### src/rtl/sram_ctrl.sv
// Bridges the SoC RAM window to a 16-bit asynchronous SRAM: each 32-bit access
// becomes one or two halfword beats of programmable length, with a one-deep pending slot.
package sram_ctrl_pkg;
    typedef struct packed {
        logic        mem_valid;
        logic        mem_instr;
        logic [31:0] mem_addr;
        logic [31:0] mem_wdata;
        logic [3:0]  mem_wstrb;
    } mem_in_type;

    typedef struct packed {
        logic        mem_ready;
        logic        mem_error;
        logic [31:0] mem_rdata;
    } mem_out_type;
endpackage

module sram_ctrl
    import sram_ctrl_pkg::*;
#(
    parameter int AW          = 18,
    parameter int WAIT_CYCLES = 1
) (
    input  logic              clock,
    input  logic              reset,
    input  mem_in_type        ram_in,
    output mem_out_type       ram_out,
    output logic [AW-1:0]     sram_addr,
    output logic [15:0]       sram_dq_o,
    input  logic [15:0]       sram_dq_i,
    output logic              sram_dq_oe,
    output logic              sram_ce_n,
    output logic              sram_oe_n,
    output logic              sram_we_n,
    output logic              sram_lb_n,
    output logic              sram_ub_n,
    output logic              ovf
);

    typedef enum logic [2:0] {IDLE, BEAT0, GAP, BEAT1, DONE} state_t;

    typedef struct packed {
        logic [AW-2:0] word;
        logic [31:0]   wdata;
        logic [3:0]    wstrb;
        logic          err;
    } req_t;

    localparam logic [3:0] LAST_CNT = 4'(WAIT_CYCLES);

    function automatic req_t decode(input mem_in_type r);
        req_t q;
        q.word  = r.mem_addr[AW:2];
        q.wdata = r.mem_wdata;
        q.wstrb = r.mem_wstrb;
        q.err   = |r.mem_addr[31:AW+2];
        return q;
    endfunction

    // Out-of-range requests go straight to the response; writes with an idle low half skip BEAT0.
    function automatic state_t first_state(input req_t r);
        if (r.err)
            return DONE;
        else if (r.wstrb == 4'b0 || r.wstrb[1:0] != 2'b0)
            return BEAT0;
        else
            return BEAT1;
    endfunction

    state_t        state_q, state_d;
    logic [3:0]    cnt_q, cnt_d;
    req_t          req_q, req_d;
    req_t          pend_q, pend_d;
    logic          pend_valid_q, pend_valid_d;
    logic [15:0]   lo_q, lo_d, hi_q, hi_d;
    logic          ovf_q, ovf_d;
    logic [AW-1:0] addr_q, addr_d;
    logic [15:0]   dq_o_q, dq_o_d;
    logic          dq_oe_q, dq_oe_d;
    logic          ce_n_q, ce_n_d;
    logic          oe_n_q, oe_n_d;
    logic          we_n_q, we_n_d;
    logic          lb_n_q, lb_n_d;
    logic          ub_n_q, ub_n_d;

    req_t in_req;
    logic cur_read;
    logic beat_hi;
    logic unused_bits;

    assign in_req      = decode(ram_in);
    assign cur_read    = (req_q.wstrb == 4'b0);
    assign unused_bits = ^{ram_in.mem_instr, ram_in.mem_addr[1:0], ram_in.mem_addr[AW+1]};

    always_comb begin
        state_d      = state_q;
        cnt_d        = cnt_q;
        req_d        = req_q;
        pend_d       = pend_q;
        pend_valid_d = pend_valid_q;
        lo_d         = lo_q;
        hi_d         = hi_q;
        ovf_d        = ovf_q;

        case (state_q)
            IDLE: begin
                if (ram_in.mem_valid) begin
                    req_d   = in_req;
                    state_d = first_state(in_req);
                    cnt_d   = '0;
                end
            end
            BEAT0: begin
                if (cnt_q == LAST_CNT) begin
                    cnt_d = '0;
                    if (cur_read)
                        lo_d = sram_dq_i;
                    if (!cur_read && req_q.wstrb[3:2] == 2'b0)
                        state_d = DONE;
                    else if (!cur_read && WAIT_CYCLES == 0)
                        state_d = GAP;
                    else
                        state_d = BEAT1;
                end else begin
                    cnt_d = cnt_q + 4'd1;
                end
            end
            GAP: begin
                state_d = BEAT1;
            end
            BEAT1: begin
                if (cnt_q == LAST_CNT) begin
                    cnt_d = '0;
                    if (cur_read)
                        hi_d = sram_dq_i;
                    state_d = DONE;
                end else begin
                    cnt_d = cnt_q + 4'd1;
                end
            end
            DONE: begin
                cnt_d = '0;
                // The slot is freed this cycle, so a simultaneous new valid refills it.
                if (pend_valid_q) begin
                    req_d        = pend_q;
                    state_d      = first_state(pend_q);
                    pend_valid_d = ram_in.mem_valid;
                    pend_d       = in_req;
                end else if (ram_in.mem_valid) begin
                    req_d   = in_req;
                    state_d = first_state(in_req);
                end else begin
                    state_d = IDLE;
                end
            end
            default: begin
                state_d = IDLE;
            end
        endcase

        if (ram_in.mem_valid && state_q != IDLE && state_q != DONE) begin
            if (pend_valid_q) begin
                ovf_d = 1'b1;
            end else begin
                pend_valid_d = 1'b1;
                pend_d       = in_req;
            end
        end

        // Pins are registered from the next state so every beat starts cleanly on a clock edge.
        beat_hi = (state_d == BEAT1);
        addr_d  = addr_q;
        dq_o_d  = dq_o_q;
        dq_oe_d = 1'b0;
        ce_n_d  = 1'b1;
        oe_n_d  = 1'b1;
        we_n_d  = 1'b1;
        lb_n_d  = 1'b1;
        ub_n_d  = 1'b1;
        if (state_d == BEAT0 || state_d == BEAT1) begin
            ce_n_d = 1'b0;
            addr_d = {req_d.word, beat_hi};
            if (req_d.wstrb == 4'b0) begin
                oe_n_d = 1'b0;
                lb_n_d = 1'b0;
                ub_n_d = 1'b0;
            end else begin
                we_n_d  = 1'b0;
                dq_oe_d = 1'b1;
                lb_n_d  = ~(beat_hi ? req_d.wstrb[2] : req_d.wstrb[0]);
                ub_n_d  = ~(beat_hi ? req_d.wstrb[3] : req_d.wstrb[1]);
                dq_o_d  = beat_hi ? req_d.wdata[31:16] : req_d.wdata[15:0];
            end
        end
    end

    always_ff @(posedge clock or posedge reset) begin
        if (reset) begin
            state_q      <= IDLE;
            cnt_q        <= '0;
            req_q        <= '0;
            pend_q       <= '0;
            pend_valid_q <= 1'b0;
            lo_q         <= '0;
            hi_q         <= '0;
            ovf_q        <= 1'b0;
            addr_q       <= '0;
            dq_o_q       <= '0;
            dq_oe_q      <= 1'b0;
            ce_n_q       <= 1'b1;
            oe_n_q       <= 1'b1;
            we_n_q       <= 1'b1;
            lb_n_q       <= 1'b1;
            ub_n_q       <= 1'b1;
        end else begin
            state_q      <= state_d;
            cnt_q        <= cnt_d;
            req_q        <= req_d;
            pend_q       <= pend_d;
            pend_valid_q <= pend_valid_d;
            lo_q         <= lo_d;
            hi_q         <= hi_d;
            ovf_q        <= ovf_d;
            addr_q       <= addr_d;
            dq_o_q       <= dq_o_d;
            dq_oe_q      <= dq_oe_d;
            ce_n_q       <= ce_n_d;
            oe_n_q       <= oe_n_d;
            we_n_q       <= we_n_d;
            lb_n_q       <= lb_n_d;
            ub_n_q       <= ub_n_d;
        end
    end

    always_comb begin
        ram_out = '0;
        if (state_q == DONE) begin
            ram_out.mem_ready = 1'b1;
            ram_out.mem_error = req_q.err;
            if (!req_q.err && cur_read)
                ram_out.mem_rdata = {hi_q, lo_q};
        end
    end

    assign sram_addr  = addr_q;
    assign sram_dq_o  = dq_o_q;
    assign sram_dq_oe = dq_oe_q;
    assign sram_ce_n  = ce_n_q;
    assign sram_oe_n  = oe_n_q;
    assign sram_we_n  = we_n_q;
    assign sram_lb_n  = lb_n_q;
    assign sram_ub_n  = ub_n_q;
    assign ovf        = ovf_q;

endmodule

### config.mk
export PLATFORM = asap7
export DESIGN_NAME = sram_ctrl
export DESIGN_NICKNAME = d
export VERILOG_FILES = /design/src/rtl/sram_ctrl.sv
export SDC_FILE = /design/constraint.sdc
export NUM_CORES = 1
export LEC_CHECK = 0
export ABC_AREA = 1
export BUFFER_PORTS_ARGS = -buffer_cell BUFx2_ASAP7_75t_R
export CAP_MARGIN = 20
export CORE_MARGIN = 2.5
export CORE_UTILIZATION = 50
export CORNER = WC
export CTS_CLUSTER_DIAMETER = 8
export DETAILED_ROUTE_END_ITERATION = 7
export PLACE_DENSITY = 0.73
export RECOVER_POWER = 25
export SKIP_LAST_GASP = 1
export SYNTH_ARGS = -nofsm -noshare
export SYNTH_HDL_FRONTEND = slang
export SYNTH_SLANG_ARGS = --single-unit
### constraint.sdc
# times in ps, capacitances in fF
create_clock -name clock -period 1670 [get_ports clock]
set_input_delay 334 -clock clock [delete_from_list [all_inputs] [get_ports clock]]
set_output_delay 334 -clock clock [all_outputs]
set_load 1 [all_outputs]
==> results of run 1 <==
metrics by stage:
step,util (%),worst slack [ps],instance area (um2),std cells,power [uW]
2_1_floorplan,-,178.2,154.6,1278,474.0
3_3_place_gp,57.10,699.8,163.1,1469,494.9
3_5_place_dp,57.10,700.3,163.1,1469,498.9
4_1_cts,59.22,641.8,169.2,1501,583.8
5_1_grt,59.18,607.6,169.0,1501,606.7
6_report,59.18,642.2,169.0,1501,581.0
state kept, by name, summed over array words and instances (netlist names), 3 cells and up:
register   count
sram_addr     18
state_q        3
lo_q          16
hi_q          16
cnt_q          4
pend_q        54
sram_dq_o     16
req_q         54
worst paths after layout:
path                                          startpoint  cells after the start                         to  slack (ps)
worst max-delay path                state_q[0]$_DFF_PP0_                      6                ram_out[14]         642
worst min-delay path            sram_dq_o[6]$_DFFE_PP0P_                      2   sram_dq_o[6]$_DFFE_PP0P_         104
worst max register to register      state_q[0]$_DFF_PP0_                      9  sram_addr[16]$_DFFE_PP0P_         696
worst min register to register  sram_dq_o[6]$_DFFE_PP0P_                      2   sram_dq_o[6]$_DFFE_PP0P_         104
max in group asynchronous                          reset                      3        sram_we_n$_DFF_PP1_         692
min in group asynchronous                          reset                      2   sram_addr[9]$_DFFE_PP0P_         393
layer usage:
layer | global-route usage, % | vias up | part of all wire (%)
M1 | - | 3789 | -
M2 | 17.41 | 5487 | 35
M3 | 14.83 | 677 | 45
M4 | 3.790 | 124 | 14
M5 | 3.144 | 8 | 5.6
M6 | 0 | 0 | 0
M7 | 0 | - | 0
worst register-to-register path, stage by stage, from the launching register on:
cell	delay (ps)
DFFASRHQNx1	159
NAND2x2	148
NOR2x1	52
BUFx2	99
INVx1	71
AO21x1	43
AOI21x1	23
NOR2x1	125
INVx1	169
AO21x1	75
logic make-up after synthesis:
family          after synthesis
compound gates              309
buf+inv                     285
flops                       189
other cells                   1
simple gates                306
where the power goes:
group	internal (uW)	switching [uW]	total, uW
registers	177	36.6	214
clock network	41.0	43.3	84.4
logic	127	154	282
total	345	234	581
final cells by class:
class                   count  area (um2)
well taps                 124       3.616
multi-input cells         615       58.90
fillers                  1561       116.6
repair buffers            170       12.55
tie cells                 189       8.267
clock buffers              19       3.747
clock inverters            13       2.304
inverters                 182       8.004
flip-flops and latches    189       71.65
cell usage after synthesis, types with 3 or more instances:
cell / n
NOR2x2: 3
AO32x1: 33
AOI21x1: 45
NAND3x1: 3
BUFx3: 6
BUFx2: 94
NOR3x1: 4
NAND2x1: 33
DFFASRHQNx1: 189
NOR2x1: 173
AO21x1: 189
AND2x2: 75
AND3x1: 7
INVx1: 180
OAI21x1: 18
AO221x1: 20
NAND2x2: 5
==> impl_metrics.yaml, run 1 <==
outcome:
  status: "finished with violations"
  violations: "max-slew violations"
logic_synthesis:
  yosys.area_share.simple_pct: 18.98
  synth_xor_area_share_pct: 0
  yosys.area_share.adder_pct: 0
  synth_compound_area_share_pct: 21.26
  ys.flop_type: "DFFASRHQNx1"
  synth_cell_types: 26
  ys_seq_area_share_pct: 48.95
  synth_largest_area_cell: "DFFASRHQNx1"
  synth_top_cell_area_share_pct: 48.95
  syn_inst: 1090
  synth_comb_area_leader: "compound AO/OA/AOI/OAI gates"
  synth_seq_cells: 189
  async_reset_ff_share_pct: 100.0
  yosysWarnings: 1
  yosys-top-cells-area: "DFFASRHQNx1 (49%), AO21x1 (11%), NOR2x1 (10%), INVx1 (5.4%), BUFx2 (4.7%)"
  avgSynthCellArea_um2: 0.1343
  synthesis.area_um2: 146.4
timing:
  finalCriticalPeriod_ps: 1028
  hold_viol: 0
  slew_headroom_pct: -113.6
  rsz0062_at_grt: "no"
  slew_violations: 131
  worstMarginPinSlew_ps: 683.5
  fmax_ghz: 0.9729
  whs_ps: 103.8
  finalCritPeriodShare_pct: 61.55
  tns_ps: 0
  fin_worst_skew_ps: 10.25
  setup_viol: 0
grt:
  first_global_vias: 9049
  grt_pass1_wl_mm: 4.967
  grtUsageTotal_pct: 7.939
  grt_max_degree: 101
  grt.overflow.total: 0
layout:
  drive_above_1_share_pct: 21.35
  final_nets: 1452
  diodes: 0
  layout_common_cells: "DFFASRHQNx1 (189), TIEHIx1 (189), AO21x1 (188)"
  synthToLayoutAreaGrowth_pct: 15.50
routing:
  drc: 0
  wl_per_cell_um: 2.156
  wl_m2_mm: 1.147
  firstDrtPassIters: 4
  detail-route-antenna-nets: 0
  wl_m3_mm: 1.466
  route.m4.wl_um: 440
  drt-total-wl_mm: 3.236
  post_drt_via_cell_ratio: 6.719
  route.vias.total: 10085
  drt_iter0_markers: 252
placed_design:
  post-dp-hpwl_mm: 2.253
  gp_congestion: 0.5402
  io_buffers: 158
critical_path:
  endpoint_kind: "primary output"
  worstPathArrival_ps: 694
  startpoint_type: "flop"
  critPathMaxFanout: 37
  slowest_stage: "DFFASRHQNx1"
  critPathKind: "flop to primary output"
  cp_top_family: "simple AND/OR/NAND/NOR gates"
  path_cells: "NAND2x2 -> NOR2x1 -> AND3x1 -> BUFx2 -> AND2x2 -> BUFx2"
  cp_slowest_stage_delay_ps: 159
  required_ps: 1336
  critical_path_buf_inv_count: 2
  cpMostUsedCell: "BUFx2"
power_and_ir_drop:
  ir_worst_vdd_uv: 1296
  cellPowerDensity_nw_per_um2: 3437
  p_leak_uw: 1.541
die:
  die-area_um2: 488.8
  rows: 62
  core-area_um2: 285.7
  boundaryPins: 163
  die_h_um: 22.11
  start_util_pct: 51.24
  die_x_um: 22.11
clock_network:
  htree_levels: 4
  numCtsBuffers: 17
  postCtsSetupRepairBufs: 0
  clockRootBuffer: "BUFx4"
  cts_resized: 0
  cts_tree: "done"
  cts_num_sinks: 189
  ctsHoldBuffers: 0
  cts_buffer_depth: 2
  clk_latency_ps: 129
  clk_pin_slew_ps: 31
min_path:
  min-delay-path-class: "flop to flop"
run:
  cap_violations: 0
(Power assumes the default switching activity.)
==> run 2: changes to the inputs <==
==> constraint.sdc (replaced) <==
# times in ps, capacitances in fF
create_clock -name clock -period 970 [get_ports clock]
set_input_delay 194 -clock clock [delete_from_list [all_inputs] [get_ports clock]]
set_output_delay 194 -clock clock [all_outputs]
set_load 1 [all_outputs]
==> impl_metrics.yaml, run 2 (synthesis results as in run 1) <==
critical_path:
  startpoint: "state_q[0]$_DFF_PP0_"
  worstPathArrival_ps: 645
  r2r-start: "state_q[0]$_DFF_PP0_"
  r2r_slack_ps: 164
  critPathMaxFanout: 32
  slowest_stage: "DFFASRHQNx1"
  required_ps: 776
  cp_slowest_stage_delay_ps: 158
  startpoint_type: "flop"
  endpoint_kind: "primary output"
  cp-endpoint: "ram_out[9]"
  critPathKind: "flop to primary output"
  path_cells: "NAND2x2 -> NOR2x1 -> AND3x1 -> BUFx2 -> AND2x2 -> BUFx2"
  reg2regPathDepth: 10
  cpMostUsedCell: "BUFx2"
  timing.rr.end: "sram_dq_o[6]$_DFFE_PP0P_"
die:
  rows: 62
  core-area_um2: 285.7
  boundaryPins: 163
  die-area_um2: 488.8
  start_util_pct: 51.24
  die_h_um: 22.11
  die_x_um: 22.11
power_and_ir_drop:
  p_leak_uw: 1.546
  ir_worst_vdd_uv: 2809
  cellPowerDensity_nw_per_um2: 5862
placed_design:
  io_buffers: 158
  placed_cell_area_um2: 163.6
  place_ws_ps: 191.8
  dp.cells: 1474
  gp_congestion: 0.5363
  post-dp-hpwl_mm: 2.264
clock_network:
  cts_resized: 0
  postCtsSetupRepairBufs: 0
  cts_num_sinks: 189
  htree_levels: 4
  ctsHoldBuffers: 0
  clk_latency_ps: 130
  cts_tree: "done"
  clk_pin_slew_ps: 28
  numCtsBuffers: 17
  cts_buffer_depth: 2
  clockRootBuffer: "BUFx4"
timing:
  worst_slack_ps: 131.2
  slew_violations: 58
  hold_viol: 0
  finalCritPeriodShare_pct: 86.47
  setup_viol: 0
  tns_ps: 0
  slew_headroom_pct: -25.44
  fmax_ghz: 1.192
  fin_worst_skew_ps: 9.976
  rsz0062_at_grt: "no"
  worstMarginPinSlew_ps: 401.4
  finalCriticalPeriod_ps: 838.8
grt:
  first_global_vias: 9182
  grt.overflow.total: 0
  grt_pass1_wl_mm: 4.969
  grt_max_degree: 89
  grtUsageTotal_pct: 7.942
min_path:
  min-delay-path-class: "primary input to flop"
  hold-path-cell-count: 2
outcome:
  violations: "max-slew violations"
  status: "finished with violations"
layout:
  final_cell_area_um2: 169.2
  layout_common_cells: "DFFASRHQNx1 (189), TIEHIx1 (189), AO21x1 (188)"
  synthToLayoutAreaGrowth_pct: 15.61
  drive_above_1_share_pct: 21.65
  final_util_pct: 59.23
  final_nets: 1457
  diodes: 0
  final-instance-count-excl-fill: 1505
routing:
  drt-total-wl_mm: 3.198
  wl_per_cell_um: 2.125
  drc: 0
  firstDrtPassIters: 4
  route.vias.total: 9984
  drt_iter0_markers: 262
  post_drt_via_cell_ratio: 6.634
  detail-route-antenna-nets: 0
run:
  cap_violations: 0
## run 2: changes by cell type in the layout (fill, tap and decap cells not counted), sizes merged
cell,change
BUF,+4
## run 2: power by group
| group | switching (uW) | total (uW) | internal [uW] |
|---|---|---|---|
| clock | 70.0 | 136 | 66.1 |
| combinational | 265 | 486 | 220 |
| sequential | 63.9 | 369 | 305 |
| total | 399 | 992 | 591 |
## run 2: worst min-delay path by stage
| stage | slack, ps | from | to |
|---|---|---|---|
| 4_1_cts | 88 | ram_in[29] | pend_q[30]$_DFF_PP0_ |
| 5_1_grt | 85 | ram_in[10] | pend_q[11]$_DFF_PP0_ |
| 2_1_floorplan | 100 | sram_dq_o[10]$_DFFE_PP0P_ | sram_dq_o[10]$_DFFE_PP0P_ |
| 3_3_place_gp | 102 | ovf$_DFFE_PP0P_ | ovf$_DFFE_PP0P_ |
| 3_5_place_dp | 103 | sram_dq_o[0]$_DFFE_PP0P_ | sram_dq_o[0]$_DFFE_PP0P_ |
| 6_report | 93 | ram_in[46] | pend_q[45]$_DFF_PP0_ |
## run 2: routing by layer
metal	global-route usage (%)	vias up	wire (um)
M1	-	3798	-
M2	17.65	5450	1165
M3	14.87	603	1466
M4	3.439	131	372
M5	3.201	2	193
M6	0	0	0
M7	0	-	0
## run 2: worst max-delay path, delay by kind of cell (launching register included)
family / cells / cell delay, ps
buf+inv: 2 / 104
flops: 1 / 158
simple gates: 4 / 245
## run 2: layout make-up
type	instances	area, um2
tap	124	3.616
timing repair buffer	175	13.03
sequential	189	71.65
inverter	182	8.077
tie	189	8.267
clock inverter	13	2.114
multi-input combinational	615	58.90
clock buffer	18	3.543
fill	1598	116.5
## run 2: metrics by stage
stage	power, uW	hold WS (ps)
5_1_grt	1037	85.08
3_3_place_gp	852.8	102.4
6_report	991.9	93.33
2_1_floorplan	814.0	99.95
4_1_cts	997.7	87.79
3_5_place_dp	860.8	102.7
==> run 3: changes to the inputs <==
--- a/config.mk
+++ b/config.mk
@@ -12,8 +12,9 @@
 export CORE_UTILIZATION = 50
 export CORNER = WC
 export CTS_CLUSTER_DIAMETER = 8
+export CTS_CLUSTER_SIZE = 25
 export DETAILED_ROUTE_END_ITERATION = 7
-export PLACE_DENSITY = 0.73
+export PLACE_DENSITY_LB_ADDON = 0.05
 export RECOVER_POWER = 25
 export SKIP_LAST_GASP = 1
 export SYNTH_ARGS = -nofsm -noshare
==> impl_metrics.yaml, run 3 (synthesis results as in run 1) <==
layout:
  final_nets: 1460
  synthToLayoutAreaGrowth_pct: 15.97
  drive_above_1_share_pct: 21.88
  layout_common_cells: "DFFASRHQNx1 (189), TIEHIx1 (189), AO21x1 (188)"
  final-instance-count-excl-fill: 1509
  fill_cells: 1632
  diodes: 0
power_and_ir_drop:
  p_sw_uw: 405.0
  cellPowerDensity_nw_per_um2: 5891
  p_leak_uw: 1.556
  swShare_pct: 40.51
  p_clk_share_pct: 14.3
  p_comb_share_pct: 48.8
  p_seq_share_pct: 36.9
  intPower_uw: 593.3
  ir_worst_vdd_uv: 1958
grt:
  first_global_vias: 9264
  grtUsageTotal_pct: 8.046
  grt.overflow.total: 0
  grt_pass1_wl_mm: 5.046
  grt_max_degree: 85
timing:
  fin_worst_skew_ps: 10.00
  setup_viol: 0
  rsz0062_at_grt: "no"
  finalCriticalPeriod_ps: 806.5
  worstMarginPinSlew_ps: 344.3
  tns_ps: 0
  slew_violations: 53
  slew_headroom_pct: -7.601
  finalCritPeriodShare_pct: 83.14
  hold_viol: 0
  fmax_ghz: 1.240
die:
  boundaryPins: 163
  start_util_pct: 51.24
  die-area_um2: 488.8
  core-area_um2: 285.7
  die_h_um: 22.11
  rows: 62
  die_x_um: 22.11
routing:
  wl_per_cell_um: 2.156
  route.m4.wl_um: 333
  detail-route-antenna-nets: 0
  wl_m3_mm: 1.559
  firstDrtPassIters: 4
  post_drt_via_cell_ratio: 6.542
  drt_iter0_markers: 310
  route.vias.total: 9872
  drt-total-wl_mm: 3.253
  drc: 0
  wl_m2_mm: 1.191
clock_network:
  clockRootBuffer: "BUFx4"
  cts_resized: 0
  htree_levels: 4
  clk_pin_slew_ps: 32
  cts_buffer_depth: 2
  cts_tree: "done"
  numCtsBuffers: 17
  ctsHoldBuffers: 0
  postCtsSetupRepairBufs: 0
  clk_latency_ps: 130
  cts_num_sinks: 189
outcome:
  status: "finished with violations"
  violations: "max-slew violations"
critical_path:
  critPathMaxFanout: 32
  required_ps: 776
  critPathKind: "flop to primary output"
  startpoint_type: "flop"
  worstPathArrival_ps: 613
  endpoint_kind: "primary output"
  reg2regPathDepth: 10
placed_design:
  dp.cells: 1477
  post-dp-hpwl_mm: 2.266
  io_buffers: 158
  gp_congestion: 0.5320
min_path:
  min-delay-path-class: "primary input to flop"
  hold-path-cell-count: 2
run:
  cap_violations: 0
-- run 3: per-layer routing --
layer	global-route usage [%]	share of wire, %
M2	17.38	37
M3	16.02	48
M7	0	0
M4	3.159	10
M5	2.848	5.2
M6	0	0
-- run 3: final cells by class --
type	instances	area (um2)	share of cell area, %
Sequential cell	189	71.65	42.21
Clock buffer	19	3.645	2.148
Tie cell	189	8.267	4.871
Timing Repair Buffer	178	13.25	7.809
Clock inverter	13	2.318	1.366
Tap cell	124	3.616	2.130
Multi-Input combinational cell	615	58.90	34.70
Inverter	182	8.077	4.759
-- run 3: power groups by stage --
stage	logic [uW]	clock network (uW)	registers (uW)
after global placement	487	0	371
final	488	143	369
after global routing	520	151	375
after CTS	493	146	369
after floorplan	454	0	360
after detailed placement	492	0	372
-- run 3: path summary, 6_finish.rpt --
check,start,to,slack (ps)
worst max register to register,state_q[0]$_DFF_PP0_,sram_dq_o[2]$_DFFE_PP0P_,238
worst max-delay path,state_q[0]$_DFF_PP0_,ram_out[14],164
worst min-delay path,ram_in[29],pend_q[30]$_DFF_PP0_,92
worst min register to register,sram_dq_o[13]$_DFFE_PP0P_,sram_dq_o[13]$_DFFE_PP0P_,103
max in group asynchronous,reset,sram_lb_n$_DFF_PP1_,493
min in group asynchronous,reset,sram_addr[9]$_DFFE_PP0P_,103
-- run 3: through the flow --
stage / area [um2] / power [uW] / utilization, % / hold slack [ps] / setup WS [ps]
finish: 169.7 / 999.9 / 59.42 / 92.21 / 163.5
CTS: 169.8 / 1008 / 59.44 / 87.37 / 163.4
global placement: 163.8 / 858.4 / 57.36 / 102.8 / 241.3
floorplan: 154.6 / 814.0 / - / 99.95 / 195.4
global route: 169.7 / 1046 / 59.42 / 85.33 / 136.0
detailed placement: 163.8 / 863.4 / 57.36 / 102.8 / 236.5
-- run 3: worst max-delay path, stage by stage (launching register included) --
cell	delay [ps]
DFFASRHQNx1	161
NAND2x2	72
NOR2x1	40
AND3x1	37
BUFx2	73
AND2x2	57
BUFx2	34
